`src/rtl/tiny16_pkg.sv`:
```
// Shared definitions for the tiny16 control unit: widths, opcode constants,
// FSM state encoding, instruction field positions and small decode helpers.
package tiny16_pkg;

    localparam int unsigned DATA_W = 16;
    localparam int unsigned OP_W   = 4;
    localparam int unsigned REG_N  = 8;
    localparam int unsigned REG_AW = 3;
    localparam int unsigned IMM_W  = 8;
    localparam int unsigned MASK_W = 4;
    localparam int unsigned FLAG_W = 4;

    // Instruction field positions
    localparam int unsigned OP_MSB   = 15;
    localparam int unsigned OP_LSB   = 12;
    localparam int unsigned RD_MSB   = 11;
    localparam int unsigned RD_LSB   = 9;
    localparam int unsigned RS_MSB   = 8;
    localparam int unsigned RS_LSB   = 6;
    localparam int unsigned AR_BIT   = 5;
    localparam int unsigned IMM_MSB  = 7;
    localparam int unsigned IMM_LSB  = 0;
    localparam int unsigned MASK_MSB = 11;
    localparam int unsigned MASK_LSB = 8;

    // Opcodes
    localparam logic [OP_W-1:0] OP_NOP       = 4'h0;
    localparam logic [OP_W-1:0] OP_LOAD      = 4'h1;
    localparam logic [OP_W-1:0] OP_STORE     = 4'h2;
    localparam logic [OP_W-1:0] OP_ALU_FIRST = 4'h3;
    localparam logic [OP_W-1:0] OP_ALU_LAST  = 4'hB;
    localparam logic [OP_W-1:0] OP_LDI       = 4'hC;
    localparam logic [OP_W-1:0] OP_BR        = 4'hD;
    localparam logic [OP_W-1:0] OP_RSVD      = 4'hE;
    localparam logic [OP_W-1:0] OP_HALT      = 4'hF;

    typedef enum logic [2:0] {
        ST_FETCH   = 3'd0,
        ST_DECODE  = 3'd1,
        ST_EXECUTE = 3'd2,
        ST_MEM     = 3'd3,
        ST_HALT    = 3'd4
    } state_t;

    // Memory bus command payload
    typedef struct packed {
        logic              req;
        logic              we;
        logic [DATA_W-1:0] addr;
        logic [DATA_W-1:0] wdata;
    } mem_cmd_t;

    // ALU command payload
    typedef struct packed {
        logic              en;
        logic [OP_W-1:0]   opcode;
        logic              ar;
        logic [DATA_W-1:0] src1;
        logic [DATA_W-1:0] src2;
    } alu_cmd_t;

    function automatic logic [OP_W-1:0] f_op(input logic [DATA_W-1:0] ir);
        return ir[OP_MSB:OP_LSB];
    endfunction

    function automatic logic [REG_AW-1:0] f_rd(input logic [DATA_W-1:0] ir);
        return ir[RD_MSB:RD_LSB];
    endfunction

    function automatic logic [REG_AW-1:0] f_rs(input logic [DATA_W-1:0] ir);
        return ir[RS_MSB:RS_LSB];
    endfunction

    function automatic logic f_ar(input logic [DATA_W-1:0] ir);
        return ir[AR_BIT];
    endfunction

    function automatic logic [IMM_W-1:0] f_imm(input logic [DATA_W-1:0] ir);
        return ir[IMM_MSB:IMM_LSB];
    endfunction

    function automatic logic [MASK_W-1:0] f_mask(input logic [DATA_W-1:0] ir);
        return ir[MASK_MSB:MASK_LSB];
    endfunction

    function automatic logic is_alu(input logic [OP_W-1:0] op);
        return (op >= OP_ALU_FIRST) && (op <= OP_ALU_LAST);
    endfunction

    function automatic logic [DATA_W-1:0] sext_imm(input logic [IMM_W-1:0] imm);
        return {{(DATA_W-IMM_W){imm[IMM_W-1]}}, imm};
    endfunction

    // Empty mask means unconditional; otherwise any selected flag set takes it.
    function automatic logic br_taken(input logic [MASK_W-1:0] mask,
                                      input logic [FLAG_W-1:0] flags);
        return (mask == '0) || ((mask & flags) != '0);
    endfunction

endpackage

```
`src/rtl/tiny16_regfile.sv`:
```
// tiny16 register file: 8 x 16-bit, two combinational read ports, one
// synchronous write port, synchronous clear on rst.
// Ports:
//   clk, rst            - clock, synchronous active-high clear
//   rd_addr/rd_data_c   - read port A (combinational)
//   rs_addr/rs_data_c   - read port B (combinational)
//   we, waddr, wdata    - write port, takes effect on rising edge
module tiny16_regfile
    import tiny16_pkg::*;
(
    input  logic              clk,
    input  logic              rst,
    input  logic [REG_AW-1:0] rd_addr,
    output logic [DATA_W-1:0] rd_data_c,
    input  logic [REG_AW-1:0] rs_addr,
    output logic [DATA_W-1:0] rs_data_c,
    input  logic              we,
    input  logic [REG_AW-1:0] waddr,
    input  logic [DATA_W-1:0] wdata
);

    logic [DATA_W-1:0] regs [REG_N];

    // Clear wins over a simultaneous write, so an aborted access leaves no trace.
    always_ff @(posedge clk) begin
        if (rst) begin
            for (int i = 0; i < int'(REG_N); i++) begin
                regs[i] <= '0;
            end
        end else if (we) begin
            regs[waddr] <= wdata;
        end
    end

    assign rd_data_c = regs[rd_addr];
    assign rs_data_c = regs[rs_addr];

endmodule

```
`src/rtl/control_unit.sv`:
```
// tiny16 multi-cycle control unit: fetches, decodes and executes one
// instruction at a time through FETCH/DECODE/EXECUTE/MEM, stops in HALT.
// Ports:
//   clk, rst                       - clock, synchronous active-high reset
//   mem_req/we/addr/wdata          - registered memory request, held until mem_ack
//   mem_rdata, mem_ack             - memory response
//   alu_opcode/ar_flag/src1/src2   - registered ALU command, live for one EXECUTE cycle
//   alu_out_en                     - ALU flag-update strobe
//   alu_out, alu_flags             - ALU result (combinational) and registered flags
//   halted                         - high while in HALT
module control_unit
    import tiny16_pkg::*;
#(
    parameter logic [15:0] RESET_PC = 16'h0000
) (
    input  logic              clk,
    input  logic              rst,
    output logic              mem_req,
    output logic              mem_we,
    output logic [DATA_W-1:0] mem_addr,
    output logic [DATA_W-1:0] mem_wdata,
    input  logic [DATA_W-1:0] mem_rdata,
    input  logic              mem_ack,
    output logic [OP_W-1:0]   alu_opcode,
    output logic              alu_ar_flag,
    output logic [DATA_W-1:0] alu_src1,
    output logic [DATA_W-1:0] alu_src2,
    output logic              alu_out_en,
    input  logic [DATA_W-1:0] alu_out,
    input  logic [FLAG_W-1:0] alu_flags,
    output logic              halted
);

    state_t            state, state_d;
    logic [DATA_W-1:0] pc, pc_d;
    logic [DATA_W-1:0] ir, ir_d;
    mem_cmd_t          mem_q, mem_d;
    alu_cmd_t          alu_q, alu_d;
    logic              halted_d;

    logic [OP_W-1:0]   op;
    logic [REG_AW-1:0] rd, rs;
    logic [IMM_W-1:0]  imm;
    logic [MASK_W-1:0] mask;
    logic              ar;

    logic [DATA_W-1:0] rd_data, rs_data;
    logic              rf_we;
    logic [DATA_W-1:0] rf_wdata;

    // Instruction field decode
    assign op   = f_op(ir);
    assign rd   = f_rd(ir);
    assign rs   = f_rs(ir);
    assign imm  = f_imm(ir);
    assign mask = f_mask(ir);
    assign ar   = f_ar(ir);

    tiny16_regfile u_regfile (
        .clk       (clk),
        .rst       (rst),
        .rd_addr   (rd),
        .rd_data_c (rd_data),
        .rs_addr   (rs),
        .rs_data_c (rs_data),
        .we        (rf_we),
        .waddr     (rd),
        .wdata     (rf_wdata)
    );

    // State and registered-output update
    always_ff @(posedge clk) begin
        if (rst) begin
            state  <= ST_FETCH;
            pc     <= RESET_PC;
            ir     <= '0;
            mem_q  <= '0;
            alu_q  <= '0;
            halted <= 1'b0;
        end else begin
            state  <= state_d;
            pc     <= pc_d;
            ir     <= ir_d;
            mem_q  <= mem_d;
            alu_q  <= alu_d;
            halted <= halted_d;
        end
    end

    // Next-state, next-output and register-write logic.
    // Outputs are computed for the state being entered, so they are registered
    // yet line up with the state they belong to.
    always_comb begin
        state_d  = state;
        pc_d     = pc;
        ir_d     = ir;
        mem_d    = '0;
        alu_d    = '0;
        rf_we    = 1'b0;
        rf_wdata = '0;
        halted_d = 1'b0;

        case (state)
            ST_FETCH: begin
                // Also covers the first cycle after reset, when no request is out yet.
                mem_d.req  = 1'b1;
                mem_d.addr = pc;
                if (mem_q.req && mem_ack) begin
                    ir_d    = mem_rdata;
                    pc_d    = pc + 16'd1;
                    state_d = ST_DECODE;
                    mem_d   = '0;
                end
            end

            ST_DECODE: begin
                state_d = ST_EXECUTE;
                if (is_alu(op)) begin
                    alu_d.en     = 1'b1;
                    alu_d.opcode = op;
                    alu_d.ar     = ar;
                    alu_d.src1   = rd_data;
                    alu_d.src2   = rs_data;
                end
            end

            ST_EXECUTE: begin
                state_d = ST_FETCH;
                if (is_alu(op)) begin
                    rf_we    = 1'b1;
                    rf_wdata = alu_out;
                end else begin
                    case (op)
                        OP_LDI: begin
                            rf_we    = 1'b1;
                            rf_wdata = DATA_W'(imm);
                        end
                        OP_BR: begin
                            if (br_taken(mask, alu_flags)) begin
                                pc_d = pc + sext_imm(imm);
                            end
                        end
                        OP_LOAD, OP_STORE: begin
                            state_d     = ST_MEM;
                            mem_d.req   = 1'b1;
                            mem_d.we    = (op == OP_STORE);
                            mem_d.addr  = rs_data;
                            mem_d.wdata = rd_data;
                        end
                        OP_HALT: begin
                            state_d = ST_HALT;
                        end
                        OP_NOP, OP_RSVD: begin
                            state_d = ST_FETCH;
                        end
                        default: begin
                            state_d = ST_FETCH;
                        end
                    endcase
                end
                // Launch the next fetch at the (possibly branched) PC.
                if (state_d == ST_FETCH) begin
                    mem_d.req  = 1'b1;
                    mem_d.addr = pc_d;
                end
            end

            ST_MEM: begin
                mem_d = mem_q;
                if (mem_q.req && mem_ack) begin
                    if (!mem_q.we) begin
                        rf_we    = 1'b1;
                        rf_wdata = mem_rdata;
                    end
                    state_d    = ST_FETCH;
                    mem_d      = '0;
                    mem_d.req  = 1'b1;
                    mem_d.addr = pc;
                end
            end

            ST_HALT: begin
                state_d = ST_HALT;
            end

            default: begin
                state_d = ST_FETCH;
            end
        endcase

        halted_d = (state_d == ST_HALT);
    end

    assign mem_req     = mem_q.req;
    assign mem_we      = mem_q.we;
    assign mem_addr    = mem_q.addr;
    assign mem_wdata   = mem_q.wdata;
    assign alu_opcode  = alu_q.opcode;
    assign alu_ar_flag = alu_q.ar;
    assign alu_src1    = alu_q.src1;
    assign alu_src2    = alu_q.src2;
    assign alu_out_en  = alu_q.en;

endmodule

```
`config.mk`:
```
export PLATFORM = ihp-sg13g2
export DESIGN_NAME = control_unit
export DESIGN_NICKNAME = d
export VERILOG_FILES = /design/src/rtl/tiny16_pkg.sv /design/src/rtl/tiny16_regfile.sv /design/src/rtl/control_unit.sv
export SDC_FILE = /design/constraint.sdc
export NUM_CORES = 1
export LEC_CHECK = 0
export ABC_AREA = 1
export BUFFER_PORTS_ARGS = -buffer_cell sg13g2_buf_1
export CAP_MARGIN = 20
export CORE_ASPECT_RATIO = 1.1
export CORE_MARGIN = 30
export CORE_UTILIZATION = 60
export DETAILED_ROUTE_END_ITERATION = 7
export GPL_TIMING_DRIVEN = 1
export MAX_ROUTING_LAYER = Metal4
export PLACE_DENSITY = 0.82
export SYNTH_ARGS = -nofsm -noshare
export SYNTH_HDL_FRONTEND = slang
export SYNTH_SLANG_ARGS = --single-unit
```
`constraint.sdc`:
```
create_clock -name clk -period 1.8 [get_ports clk]
set_input_delay 0.18 -clock clk [delete_from_list [all_inputs] [get_ports clk]]
set_output_delay 0.18 -clock clk [all_outputs]
set_load 0.02 [all_outputs]
```
==> Word level (Yosys, flattened, before mapping) <==
Memory sizes are Yosys's and may differ from the RTL's. A register that Yosys moved wholly into a read port is not among the register bits.
Index checks and enable logic that the tools add are counted.
{ "totals": {"n_memories": 1, "out_inout_bits": 73, "register_bits": 108, "inputBits": 39, "ram_bits": 128} }
{ "mem_list": {"columns": ["name", "depth", "width", "read_ports", "rd_clocked_by_memory_dff", "write_ports", "line_no", "source"], "rows": [
  ["u_regfile.regs", 8, 16, 2, 2, 8, "tiny16_regfile.sv:22", "logic [DATA_W-1:0] regs [REG_N];"]
]} }
{ "op_classes": {"order_cmp": 2, "n_bitwise": 3, "muxes": 41, "n_addsub": 2, "eq_ne": 12, "n_reduce_logical": 14} }
{ "op_table": {"columns": ["operator", "count"], "rows": [
  ["16-bit two-way mux", 9],
  ["34-bit two-way mux", 4],
  ["34-bit one-hot mux with 3 select lines", 1],
  ["16-bit one-hot mux with 2 select lines", 2],
  ["38-bit two-way mux", 1],
  ["3-bit two-way mux", 9],
  ["16-bit by 1-bit adder with 16-bit output (second input constant)", 1],
  ["16-bit adder", 1],
  ["16-bit OR reduction", 1],
  ["3-bit one-hot mux with 5 select lines", 1],
  ["4-bit == test (second input constant)", 3],
  ["1-bit two-way mux", 11],
  ["8-bit two-way mux", 1],
  ["3-bit by 2-bit == test with 1-bit output (second input constant)", 2],
  ["3-bit == test (second input constant)", 2],
  ["3-bit zero test", 2],
  ["3-bit one-hot mux with 2 select lines", 1],
  ["4-bit AND", 1],
  ["4-bit by 1-bit == test with 1-bit output (second input constant)", 1],
  ["4-bit by 2-bit == test with 1-bit output (second input constant)", 1],
  ["4-bit by 2-bit greater-or-equal comparator with 1-bit output (second input constant)", 1],
  ["4-bit less-or-equal comparator (second input constant)", 1],
  ["4-bit zero test", 1],
  ["2-bit inequality test (second input constant)", 2],
  ["other kinds (10)", 14]
]} }

==> Longest topological paths before layout <==
Gate-level depths: netlist of run 1.
{ "logic_depth": {"word_depth": 9, "depth_mapped": 20, "mapped_depth_nobuf": 19} }

==> Hierarchy <==
From an unflattened synthesis of run 1, not the netlist that was laid out.
{ "hier_totals": {"cells_unflattened": 2015, "hier_area_um2": 26902.9} }
{ "modules_own_cells": {"columns": ["mod", "n_inst", "area_each_um2", "cells_per_inst"], "rows": [
  ["tiny16_regfile", 1, 16636.2, 1335],
  ["control_unit", 1, 10266.7, 680]
]} }

==> Least setup slack after synthesis of run 1 <==
No wires, ideal clock.
{ "synth_path": {"path_type": "flip-flop to flip-flop", "start": "register pc[0]", "end": "register mem_q, in the netlist mem_addr[15]", "setup_slack_ps": 162, "t_arrival_ps": 1516, "setup_ps": 122, "path_stages_with_launch": 20, "path_cell_list": "dfrbpq_1 -> buf_16 -> nand2_2 -> o21ai_1 -> nand2_2 -> nand2_2 -> nand2_2 -> nand2_2 -> nand2_2 -> nand2_2 -> nand2_2 -> a21oi_2 -> nand4_1 -> nand2_2 -> nand3_1 -> nand3_1 -> nand3_1 -> nand2_2 -> nand3_1 -> a21oi_2"} }
{ "synth_between": {"elab_chain_len": 6} }
{ "synth_lines": {"columns": ["item", "line_no", "source"], "rows": [
  ["start, declared", "control_unit.sv:35", "logic [DATA_W-1:0] pc, pc_d;"],
  ["start signal, assigned", "control_unit.sv:82", "pc <= pc_d;"],
  ["16-bit adder", "control_unit.sv:140", "pc_d = pc + sext_imm(imm);"],
  ["16-bit two-way mux", "control_unit.sv:139", "if (br_taken(mask, alu_flags)) begin"],
  ["16-bit two-way mux", "control_unit.sv:133", "case (op)"],
  ["16-bit two-way mux", "control_unit.sv:129", "if (is_alu(op)) begin"],
  ["16-bit two-way mux", "control_unit.sv:162", "if (state_d == ST_FETCH) begin"],
  ["34-bit one-hot mux with 3 select lines", "control_unit.sv:103", "case (state)"],
  ["end signal, assigned", "control_unit.sv:84", "mem_q <= mem_d;"],
  ["end, declared", "control_unit.sv:37", "mem_cmd_t mem_q, mem_d;"]
]} }
Every way passes these cells.
A chain may end at the register's enable or synchronous reset.

==> Final worst setup path of run 1 <==
{ "layout_path": {"start": "register pc[1]", "end": "register pc[12]"} }
{ "layout_between": {"elab_chain_len": 5, "elab_cells_between_ends": 7, "cone_classes": "add/sub (2); mux (5)"} }
{ "layout_lines": {"columns": ["item", "line_no"], "rows": [
  ["16-bit adder", "control_unit.sv:140"],
  ["16-bit two-way mux", "control_unit.sv:139"],
  ["16-bit two-way mux", "control_unit.sv:133"],
  ["16-bit two-way mux", "control_unit.sv:129"],
  ["16-bit one-hot mux with 2 select lines *", "control_unit.sv:103"]
]} }
Every way passes the cells marked *; elsewhere a longest branch is shown, timed or not. The select of a mux whose other input is x is not followed.

==> flow_metrics.env, run 1 <==
export IMPL_grt_antenna_before_repair=0
export IMPL_area_sequential_um2=11800
export IMPL_totalWireLength_mm=57.4
export IMPL_synth_top_cells_by_area="dfrbpq_1 49%, o21ai_1 13%, a21oi_1 8.2%"
export IMPL_rr_worst_depth=18
export IMPL_place_area_um2=26700
export IMPL_cp_start_kind="flip-flop"
export IMPL_drcViolationCount=0
export IMPL_cp_arrival_ns=2.01
export IMPL_cts_inserted_buffers=40
export IMPL_wire_per_inst_um=27.1
export IMPL_vias=13100
export IMPL_skew_ns=0.00991
export IMPL_track_usage_pct=15.1
export IMPL_antenna_cells=0
export IMPL_dp_hpwl_mm=46.0
export IMPL_drtPass1Iterations=5
export IMPL_clock_tree_buffer_depth=3
export IMPL_path_class="flip-flop to flip-flop"
export IMPL_setup_viol=3
export IMPL_worst_slack_ns=-0.0429
export IMPL_ant_nets=0
export IMPL_hold_depth=3
export IMPL_yosysSeqAreaShare_pct=49.2
export IMPL_viasPerCell=6.17
export IMPL_die_area_um2=67600
export IMPL_period_minus_slack_ns=1.84
export IMPL_h_tree_depth=3
export IMPL_path_max_fanout=6
export IMPL_dieHeight_um=270
export IMPL_ios=112
export IMPL_design_core_area_um2=39500
export IMPL_clk_pin_slew_ns=0.03
export IMPL_cts_root_buffer="buf_8"
export IMPL_hold_start="mem_rdata[9]"
export IMPL_start_util_pct=60.7
export IMPL_cpMostUsedCell="nand2_2"
export IMPL_multiInputGateArea_um2=9830
export IMPL_final_core_util_pct=72.4
export IMPL_slew_viol_final=0
export IMPL_drive_gt1_share_pct=6.70
export IMPL_grt_pass1_vias=12400
export IMPL_violations="setup timing"
export IMPL_avgSynthCellArea_um2=14.6
export IMPL_regToRegEndpoint="pc[12]"
export IMPL_hold_viol_final=0
export IMPL_timing_final_crit_share_pct=102
export IMPL_synth_cells=1647
export IMPL_cts_sinks=241
export IMPL_path_cells="nor2_1 -> o21ai_1 -> nand2_2 -> nand2_2 -> nand2_2 -> nand2_2 -> nand2_2 -> buf_1 -> nand2b_2 -> nand3_1 -> a21oi_2 -> nand4_1 -> nand2_1 -> buf_1 -> xnor2_1 -> a21oi_2 -> o21ai_1 -> a21oi_1"
export IMPL_stdcell_count=2118
export IMPL_cts_hold_buf=0
export IMPL_rsz0062_at_grt="yes"
export IMPL_cts_tree="done"
export IMPL_synth_distinct_cells=34
export IMPL_tap_cells=0
export IMPL_worst_pin_slew_ns=0.417
export IMPL_peakVddDrop_uv=18600
export IMPL_final_nets=2156
export IMPL_place_inst=2056
export IMPL_grt_pass1_wl_mm=85.8
export IMPL_drv_fanout=0
export IMPL_power_leakage_uw=0.829
export IMPL_portBuffers=111
export IMPL_synth_seq_cells=241
export IMPL_max_clock_freq_mhz=543
export IMPL_hold_class="primary input to flip-flop"
export IMPL_fill_cells=1871
export IMPL_final_area_um2=28600
export IMPL_r2r_start="pc[1]"
export IMPL_syn2layout_area_growth_pct=19.4
export IMPL_crit_path_end_kind="flip-flop"
export IMPL_critPathMaxStageDelay_ns=0.21
export IMPL_worstSkewPairLatency_ns=0.30
export IMPL_place_congestion=0.708
export IMPL_cellPowerDensity_nw_per_um2=456
export IMPL_drtIter0Drc=1011
export IMPL_status="complete, but fails checks"
export IMPL_yosysWarnings=1
export IMPL_drv_cap=0
export IMPL_cpMaxStageDelayCell="dfrbpq_2"
export IMPL_critPathRequiredTime_ns=1.97
export IMPL_maxSlewHeadroom_pct=83.4
export IMPL_regToRegSetupSlack_ns=-0.04
export IMPL_min_to="ir[9]"
export IMPL_die_w_um=251
export IMPL_synth_top_area_share_pct=49.2
export IMPL_synth_top_flop_cell="dfrbpq_1"
export IMPL_post_place_ws_ns=-0.0322
export IMPL_netlist_area_um2=24000
export IMPL_yosys_area_top_type="dfrbpq_1"
export IMPL_setup_tns_final_ns=-0.0839
export IMPL_grt_max_degree=9
export IMPL_overflow=0
export IMPL_rows=55
-- layout by cell type (no fill, tap or decap), types with 2 or more instances in the layout --
cell type  Yosys  final
o21ai_1      336    336
buf_1        100    289
tiehi          1    241
dfrbpq_1     241    236
nand2_1      222    219
a21oi_1      218    215
inv_1        163    163
nand3_1       86     86
nor2_1        78     78
buf_16         1     33
buf_2          1     24
nand2_2       17     20
a221oi_1      20     20
a22oi_1       19     19
inv_4         16     16
and3_1        16     16
xnor2_1       14     14
nand2b_1      12     12
xor2_1        11     11
buf_8          6      9
a21oi_2        5      8
buf_4         24      7
inv_2          5      6
nor3_1         6      6
nor2_2         6      6
nor2b_1        5      5
nand4_1        5      5
dfrbpq_2       0      5
nor3_2         3      3
and2_1         4      3
or2_2          2      2
-- registers in the layout, indices dropped and copies added, names as in the netlist, named ones only --
| name | cells |
|---|---|
| u_regfile.regs | 128 |
| alu_src1 | 16 |
| alu_src2 | 16 |
| ir | 16 |
| mem_addr | 16 |
| mem_wdata | 16 |
| pc | 16 |
| alu_opcode | 4 |
| state | 2 |
| alu_ar_flag | 1 |
| alu_out_en | 1 |
| halted | 1 |
| mem_req | 1 |
| mem_we | 1 |
-- worst max-delay path by stage --
| stage | from | to | cells past startpoint |
|---|---|---|---|
| after floorplan | pc[0] | mem_addr[15] | 19 |
| after global placement | pc[0] | pc[15] | 18 |
| after detailed placement | pc[0] | mem_addr[15] | 18 |
| after CTS | pc[0] | mem_addr[15] | 18 |
| after global routing | pc[1] | pc[15] | 18 |
| final | pc[1] | pc[12] | 18 |
-- cells in the mapped netlist, types with 11 or more instances --
| cell type | number |
|---|---|
| a21oi_1 | 218 |
| xor2_1 | 11 |
| nand2b_1 | 12 |
| buf_4 | 24 |
| dfrbpq_1 | 241 |
| xnor2_1 | 14 |
| a22oi_1 | 19 |
| buf_1 | 100 |
| inv_1 | 163 |
| nand2_1 | 222 |
| and3_1 | 16 |
| nand3_1 | 86 |
| nand2_2 | 17 |
| o21ai_1 | 336 |
| nor2_1 | 78 |
| a221oi_1 | 20 |
| inv_4 | 16 |
-- kinds of logic (layout without fill, tap and decap cells) --
kind of cell	after synthesis	in the layout	synth area share, %
buffers and inverters	316	547	9.87
other	1	241	0.0303
AOI/OAI and AO/OA	599	599	23.4
DFF	241	241	49.2
xor gates and xnor gates	25	25	1.51
and+or+nand+nor	465	465	16.0
-- metrics by stage --
step	total power, µW	hold WS, ns
global placement	8430	0.278
detailed placement	8460	0.284
finish	13000	0.119
global route	13400	0.0851
CTS	13000	0.0959
floorplan	8140	0.268
-- report_power, final --
part           internal (µW)  switching, µW
Sequential              7370           66.0
Combinational            291            726
Clock                   3030           1560
Total                  10700           2360
-- layer usage --
layer | part of all wire [%] | wire [µm] | vias up | global-route usage, %
Metal1 | - | - | 6411 | -
Metal2 | 47 | 27200 | 6014 | 26.1
Metal3 | 46 | 26200 | 645 | 17.8
Metal4 | 7.0 | 4040 | 0 | 0.605
Metal5 | 0 | 0 | - | -
-- timing repair --
action	CTS	global route
setup endpoints to repair	5	119
setup buffers	1	18
pin swaps	2	12
resized for setup	3	15
-- cell type report --
type	instances	area share, %
inverter	184	3.84
clock inverter	1	0.0190
timing repair buffer	320	8.44
tie	241	6.11
clock buffer	42	5.97
sequential	241	41.3
multi-input combinational	1089	34.3
-- critical path, delay by kind of cell (launching register included) --
family	cells	cell delay, ns
AOI/OAI and AO/OA	5	0.53
DFF	1	0.21
xor gates and xnor gates	1	0.12
and+or+nand+nor	10	0.67
buffers and inverters	2	0.16
(Power assumes the default switching activity.)
==> run 2: changes to the inputs <==
--- a/config.mk
+++ b/config.mk
@@ -10,11 +10,10 @@
 export CAP_MARGIN = 20
 export CORE_ASPECT_RATIO = 1.1
 export CORE_MARGIN = 30
-export CORE_UTILIZATION = 60
+export CORE_UTILIZATION = 30
 export DETAILED_ROUTE_END_ITERATION = 7
 export GPL_TIMING_DRIVEN = 1
 export MAX_ROUTING_LAYER = Metal4
-export PLACE_DENSITY = 0.82
 export SYNTH_ARGS = -nofsm -noshare
 export SYNTH_HDL_FRONTEND = slang
 export SYNTH_SLANG_ARGS = --single-unit
==> run 2 against run 1 <==
- the run still ends with setup timing unresolved
- wire length is 9.0% higher
- combinational power hardly changed
- die area is 74% higher
- core utilization is 36 points lower
- total power is 3.7% higher
- clock power is 11% higher
- non-clock buffer count is 5 lower
- setup slack better by 0.030 ns
- clock skew is 0.0017 ns lower
- critical path type unchanged
==> flow_metrics.env, run 2 (same netlist as run 1, synthesis figures left out) <==
export IMPL_cts_root_buffer="buf_16"
export IMPL_ant_nets=0
export IMPL_dp_hpwl_mm=49.7
export IMPL_timing_final_crit_share_pct=101
export IMPL_period_minus_slack_ns=1.81
export IMPL_drv_cap=0
export IMPL_drtIter0Drc=840
export IMPL_dieHeight_um=357
export IMPL_track_usage_pct=9.33
export IMPL_final_common_cell="o21ai_1"
export IMPL_regMostFlops="u_regfile.regs"
export IMPL_path_max_fanout=3
export IMPL_final_cell_mix="336 x o21ai_1, 281 x buf_1, 241 x tiehi"
export IMPL_place_area_um2=26700
export IMPL_skew_ns=0.00818
export IMPL_grt_antenna_before_repair=1
export IMPL_grt_pass1_wl_mm=91.2
export IMPL_grt_pass1_vias=12500
export IMPL_final_nets=2151
export IMPL_wire_per_inst_um=29.6
export IMPL_clk_pin_slew_ns=0.03
export IMPL_drv_fanout=0
export IMPL_place_congestion=0.671
export IMPL_multiInputGateArea_um2=9830
export IMPL_final_area_um2=28800
export IMPL_cp_start_kind="flip-flop"
export IMPL_power_leakage_uw=3.28
export IMPL_die_area_um2=118000
export IMPL_cts_sinks=241
export IMPL_h_tree_depth=3
export IMPL_crit_path_end_kind="flip-flop"
export IMPL_rows=78
export IMPL_hold_viol_final=0
export IMPL_rsz0062_at_grt="yes"
export IMPL_status="complete, but fails checks"
export IMPL_hold_class="primary input to flip-flop"
export IMPL_start_util_pct=30.2
export IMPL_critPathRequiredTime_ns=1.94
export IMPL_violations="setup timing"
export IMPL_design_core_area_um2=79400
export IMPL_worstSkewPairLatency_ns=0.26
export IMPL_tap_cells=0
export IMPL_overflow=0
export IMPL_die_w_um=330
export IMPL_ios=112
export IMPL_maxSlewHeadroom_pct=78.4
export IMPL_hold_depth=2
export IMPL_cts_tree="done"
export IMPL_totalWireLength_mm=62.5
export IMPL_max_clock_freq_mhz=552
export IMPL_cellPowerDensity_nw_per_um2=469
export IMPL_setup_tns_final_ns=-0.0196
export IMPL_worst_pin_slew_ns=0.541
export IMPL_viasPerCell=5.99
export IMPL_cp_arrival_ns=1.95
export IMPL_setup_viol=2
export IMPL_drive_gt1_share_pct=6.81
export IMPL_drtPass1Iterations=4
export IMPL_portBuffers=111
export IMPL_largest_reg_flops=128
export IMPL_clock_tree_buffer_depth=3
export IMPL_syn2layout_area_growth_pct=20.3
export IMPL_worst_slack_ns=-0.0130
export IMPL_drcViolationCount=0
export IMPL_grt_max_degree=9
export IMPL_final_core_util_pct=36.3
export IMPL_cts_inserted_buffers=40
export IMPL_peakVddDrop_uv=12100
export IMPL_area_sequential_um2=11800
export IMPL_path_class="flip-flop to flip-flop"
export IMPL_fill_cells=5150
export IMPL_rr_worst_depth=18
export IMPL_vias=12700
export IMPL_slew_viol_final=0
-- run 2: critical path, stage by stage (launching register included) --
cell and delay, ns:
dfrbpq_2 0.20, nand2_2 0.05, o21ai_1 0.17, nand2_2 0.10, nand2_2 0.05, nand2_2 0.06
nand2_2 0.05, nand2_2 0.07, nand2_2 0.05, nand2_2 0.06, a21oi_2 0.07, nand4_1 0.12
nand2_2 0.06, nand3_1 0.14, buf_1 0.11, nand3_1 0.04, nand3_1 0.10, a21o_1 0.15
a21oi_2 0.06
-- run 2: layout make-up --
class                           instances  area share [%]
Sequential cell                       241            41.0
Tie cell                              241            6.06
Clock inverter                          1          0.0189
Inverter                              184            3.81
Clock buffer                           42            6.61
Antenna cell                            1          0.0189
Timing Repair Buffer                  315            8.44
Multi-Input combinational cell       1089            34.1
-- run 2: power by group --
part	switching (µW)	total, µW	internal [µW]
clock	1680	5080	3400
sequential	63.5	7440	7370
combinational	718	1020	303
-- run 2: metal layers --
| layer | up-vias | wire (µm) | global-route usage [%] |
|---|---|---|---|
| Metal1 | 6376 | - | - |
| Metal2 | 5811 | 27600 | 14.6 |
| Metal3 | 477 | 32000 | 12.4 |
| Metal4 | 0 | 2970 | 0.208 |
| Metal5 | - | 0 | - |
-- run 2: stage by stage --
step / hold slack, ns / setup slack, ns / instances / total power (µW)
finish: 0.105 / -0.0130 / 2114 / 13500
global route: 0.0874 / -0.151 / 2114 / 13900
CTS: 0.0689 / 0.0336 / 2097 / 13500
detailed placement: 0.283 / 0.0109 / 2053 / 8480
global placement: 0.280 / 0.0594 / 2053 / 8460
floorplan: 0.268 / 0.162 / 1887 / 8140
-- run 2: worst paths after layout --
path                               from                     to  slack (ns)
setup / recovery                  pc[0]           mem_addr[13]       -0.01
hold / removal                      rst                 halted        0.10
setup reg to reg                  pc[0]           mem_addr[13]       -0.01
hold reg to reg   u_regfile.regs[1][11]  u_regfile.regs[1][11]        0.29
-- run 2: timing repair --
| item | CTS | global route |
|---|---|---|
| setup buffers | 1 | 16 |
| setup endpoints to repair | 2 | 53 |
| hold endpoints to repair | 0 | 0 |
| pin swaps | 1 | 18 |
| hold buffers | 0 | 0 |
| resized for setup | 1 | 14 |
==> run 3: changes to the inputs <==
--- a/config.mk
+++ b/config.mk
@@ -5,12 +5,12 @@
 export SDC_FILE = /design/constraint.sdc
 export NUM_CORES = 1
 export LEC_CHECK = 0
-export ABC_AREA = 1
 export BUFFER_PORTS_ARGS = -buffer_cell sg13g2_buf_1
 export CAP_MARGIN = 20
 export CORE_ASPECT_RATIO = 1.1
 export CORE_MARGIN = 30
 export CORE_UTILIZATION = 30
+export CTS_CLUSTER_DIAMETER = 30
 export DETAILED_ROUTE_END_ITERATION = 7
 export GPL_TIMING_DRIVEN = 1
 export MAX_ROUTING_LAYER = Metal4
==> run 3 against run 2 <==
- the flow finishes with violations (fanout limit)
- wire length fell by 1.3%
- hold slack got worse by 0.018 ns
- first-iteration DRC count fell by 18%
- sequential share of layout area fell by 4.5 points
- die area rose by 4.4%
- global-route usage fell by 0.39 points
- clock power rose by 96%
- critical path type unchanged
- critical endpoint is now u_regfile.regs[3][12]
- largest power group is now clock
==> flow_metrics.env, run 3 <==
export IMPL_status="complete, but fails checks"
export IMPL_violations="fanout limit"
export IMPL_startpoint="state[0]"
export IMPL_viasPerCell=6.14
export IMPL_vias=11200
export IMPL_fin_hold_ws_ns=0.0863
export IMPL_synth_cells=1325
export IMPL_drive_gt1_share_pct=9.28
export IMPL_place_congestion=0.644
export IMPL_synth_distinct_cells=36
export IMPL_die_w_um=337
export IMPL_dieHeight_um=364
export IMPL_rows=80
export IMPL_worst_pin_slew_ns=0.413
export IMPL_cts_tree="done"
export IMPL_synth_top_area_share_pct=46.7
export IMPL_clock_tree_buffer_depth=3
export IMPL_hold_start="mem_rdata[5]"
export IMPL_final_nets=1819
export IMPL_cp_start_kind="flip-flop"
export IMPL_antenna_cells=0
export IMPL_peakVddDrop_uv=10200
export IMPL_post_place_ws_ns=-0.0557
export IMPL_avgSynthCellArea_um2=19.1
export IMPL_power_leakage_uw=3.41
export IMPL_wl_metal4_mm=2.20
export IMPL_cts_sinks=241
export IMPL_yosysWarnings=1
export IMPL_design_core_area_um2=83500
export IMPL_ant_nets=0
export IMPL_regMostFlops="u_regfile.regs"
export IMPL_yosysSeqAreaShare_pct=46.7
export IMPL_synth_top_cells_by_area="dfrbpq_1 47%, mux2_1 12%, mux4_1 9.7%"
export IMPL_cts_root_buffer="buf_16"
export IMPL_drtIter0Drc=692
export IMPL_cellPowerDensity_nw_per_um2=555
export IMPL_dp_hpwl_mm=47.8
export IMPL_yosys_top_cells_count="241 x dfrbpq_1, 170 x mux2_1, 144 x nor2b_1"
export IMPL_grt_pass1_wl_mm=90.0
export IMPL_grt_antenna_before_repair=0
export IMPL_synth_top_flop_cell="dfrbpq_1"
export IMPL_final_core_util_pct=38.8
export IMPL_h_tree_depth=4
export IMPL_r2r_start="state[0]"
export IMPL_wire_per_inst_um=33.9
export IMPL_hold_class="primary input to flip-flop"
export IMPL_wl_metal2_mm=30.2
export IMPL_timing_final_crit_share_pct=95.2
export IMPL_worstSkewPairLatency_ns=0.31
export IMPL_path_class="flip-flop to flip-flop"
export IMPL_synth_seq_cells=241
export IMPL_max_clock_freq_mhz=583
export IMPL_maxSlewHeadroom_pct=83.5
export IMPL_ios=112
export IMPL_worst_slack_ns=0.0859
export IMPL_drv_cap=0
export IMPL_largest_reg_flops=128
export IMPL_hold_viol_final=0
export IMPL_crit_path_end_kind="flip-flop"
export IMPL_netlist_area_um2=25300
export IMPL_setup_viol=0
export IMPL_grt_pass1_vias=11500
export IMPL_portBuffers=111
export IMPL_overflow=0
export IMPL_drcViolationCount=0
export IMPL_skew_ns=0.0161
export IMPL_start_util_pct=30.3
export IMPL_totalWireLength_mm=61.7
export IMPL_clk_pin_slew_ns=0.02
export IMPL_period_minus_slack_ns=1.71
export IMPL_metal3_length_mm=29.3
export IMPL_drv_fanout=1
export IMPL_drtPass1Iterations=4
export IMPL_syn2layout_area_growth_pct=28.0
export IMPL_die_area_um2=123000
export IMPL_cp_arrival_ns=1.90
export IMPL_grt_max_degree=17
export IMPL_final_cell_mix="241 x dfrbpq_1, 241 x tiehi, 222 x buf_1"
export IMPL_slew_viol_final=0
export IMPL_yosysMostFrequentCell="dfrbpq_1"
export IMPL_cts_inserted_buffers=76
export IMPL_path_max_fanout=8
export IMPL_yosys_area_top_type="dfrbpq_1"
export IMPL_critPathRequiredTime_ns=1.98
export IMPL_rsz0062_at_grt="no"
export IMPL_track_usage_pct=8.95
export IMPL_tap_cells=0
-- run 3: per-layer routing --
layer | GRT usage (%) | vias up | share of wire [%]
Metal1 | - | 5663 | -
Metal2 | 15.1 | 5157 | 49
Metal3 | 11.1 | 360 | 47
Metal4 | 0.144 | 0 | 3.6
Metal5 | - | - | 0
-- run 3: final timing paths --
path / to / slack [ns] / depth (start not counted)
min reg2reg: mem_wdata[1] / 0.32 / 2
max: u_regfile.regs[3][12] / 0.09 / 8
min: ir[5] / 0.09 / 3
max reg2reg: u_regfile.regs[3][12] / 0.09 / 8
-- run 3: critical path, stage by stage (launching register included) --
cell      delay (ns)
dfrbpq_1        0.23
nand3b_1        0.19
nor3_2          0.18
buf_1           0.16
buf_1           0.22
buf_2           0.20
and2_1          0.11
a21o_1          0.17
mux2_1          0.14
-- run 3: report_power, final --
group | internal (µW) | total (µW) | switching (µW)
Sequential | 7310 | 7350 | 42.3
Combinational | 289 | 642 | 353
Clock | 7410 | 9950 | 2530
Total | 15000 | 17900 | 2930
-- run 3: what timing repair did --
item                       CTS  global route
setup buffers                3             1
pin swaps                    0             1
resized for setup            0             5
setup endpoints to repair    3            68
hold endpoints to repair     0             0
cloned                       0             0
hold buffers                 0             0
-- run 3: per-stage QoR --
stage / TNS [ns] / area [µm²] / power, µW / instances
2_1_floorplan: 0 / 27000 / 7840 / 1565
3_3_place_gp: -0.0472 / 28000 / 8020 / 1698
3_5_place_dp: -0.0975 / 28000 / 8020 / 1698
4_1_cts: 0 / 32300 / 18000 / 1821
5_1_grt: 0 / 32300 / 18300 / 1822
6_report: 0 / 32300 / 17900 / 1822
-- run 3: cell families (layout without fill, tap and decap cells) --
logic type	count (synthesis)	after routing	synth area share [%]
and+or+nand+nor	513	513	18.4
DFF	241	241	46.7
muxes	234	234	21.9
AOI/OAI and AO/OA	164	164	6.87
buffers and inverters	163	420	5.53
xor gates and xnor gates	9	9	0.517
other	1	241	0.0287
-- run 3: final cells by class --
type | instances | area, µm²
fillers | 5076 | 51100
clock inverters | 25 | 165
flip-flops and latches | 241 | 11800
inverters | 25 | 136
multi-input cells | 920 | 12100
clock buffers | 95 | 4160
tie cells | 241 | 1750
repair buffers | 275 | 2270
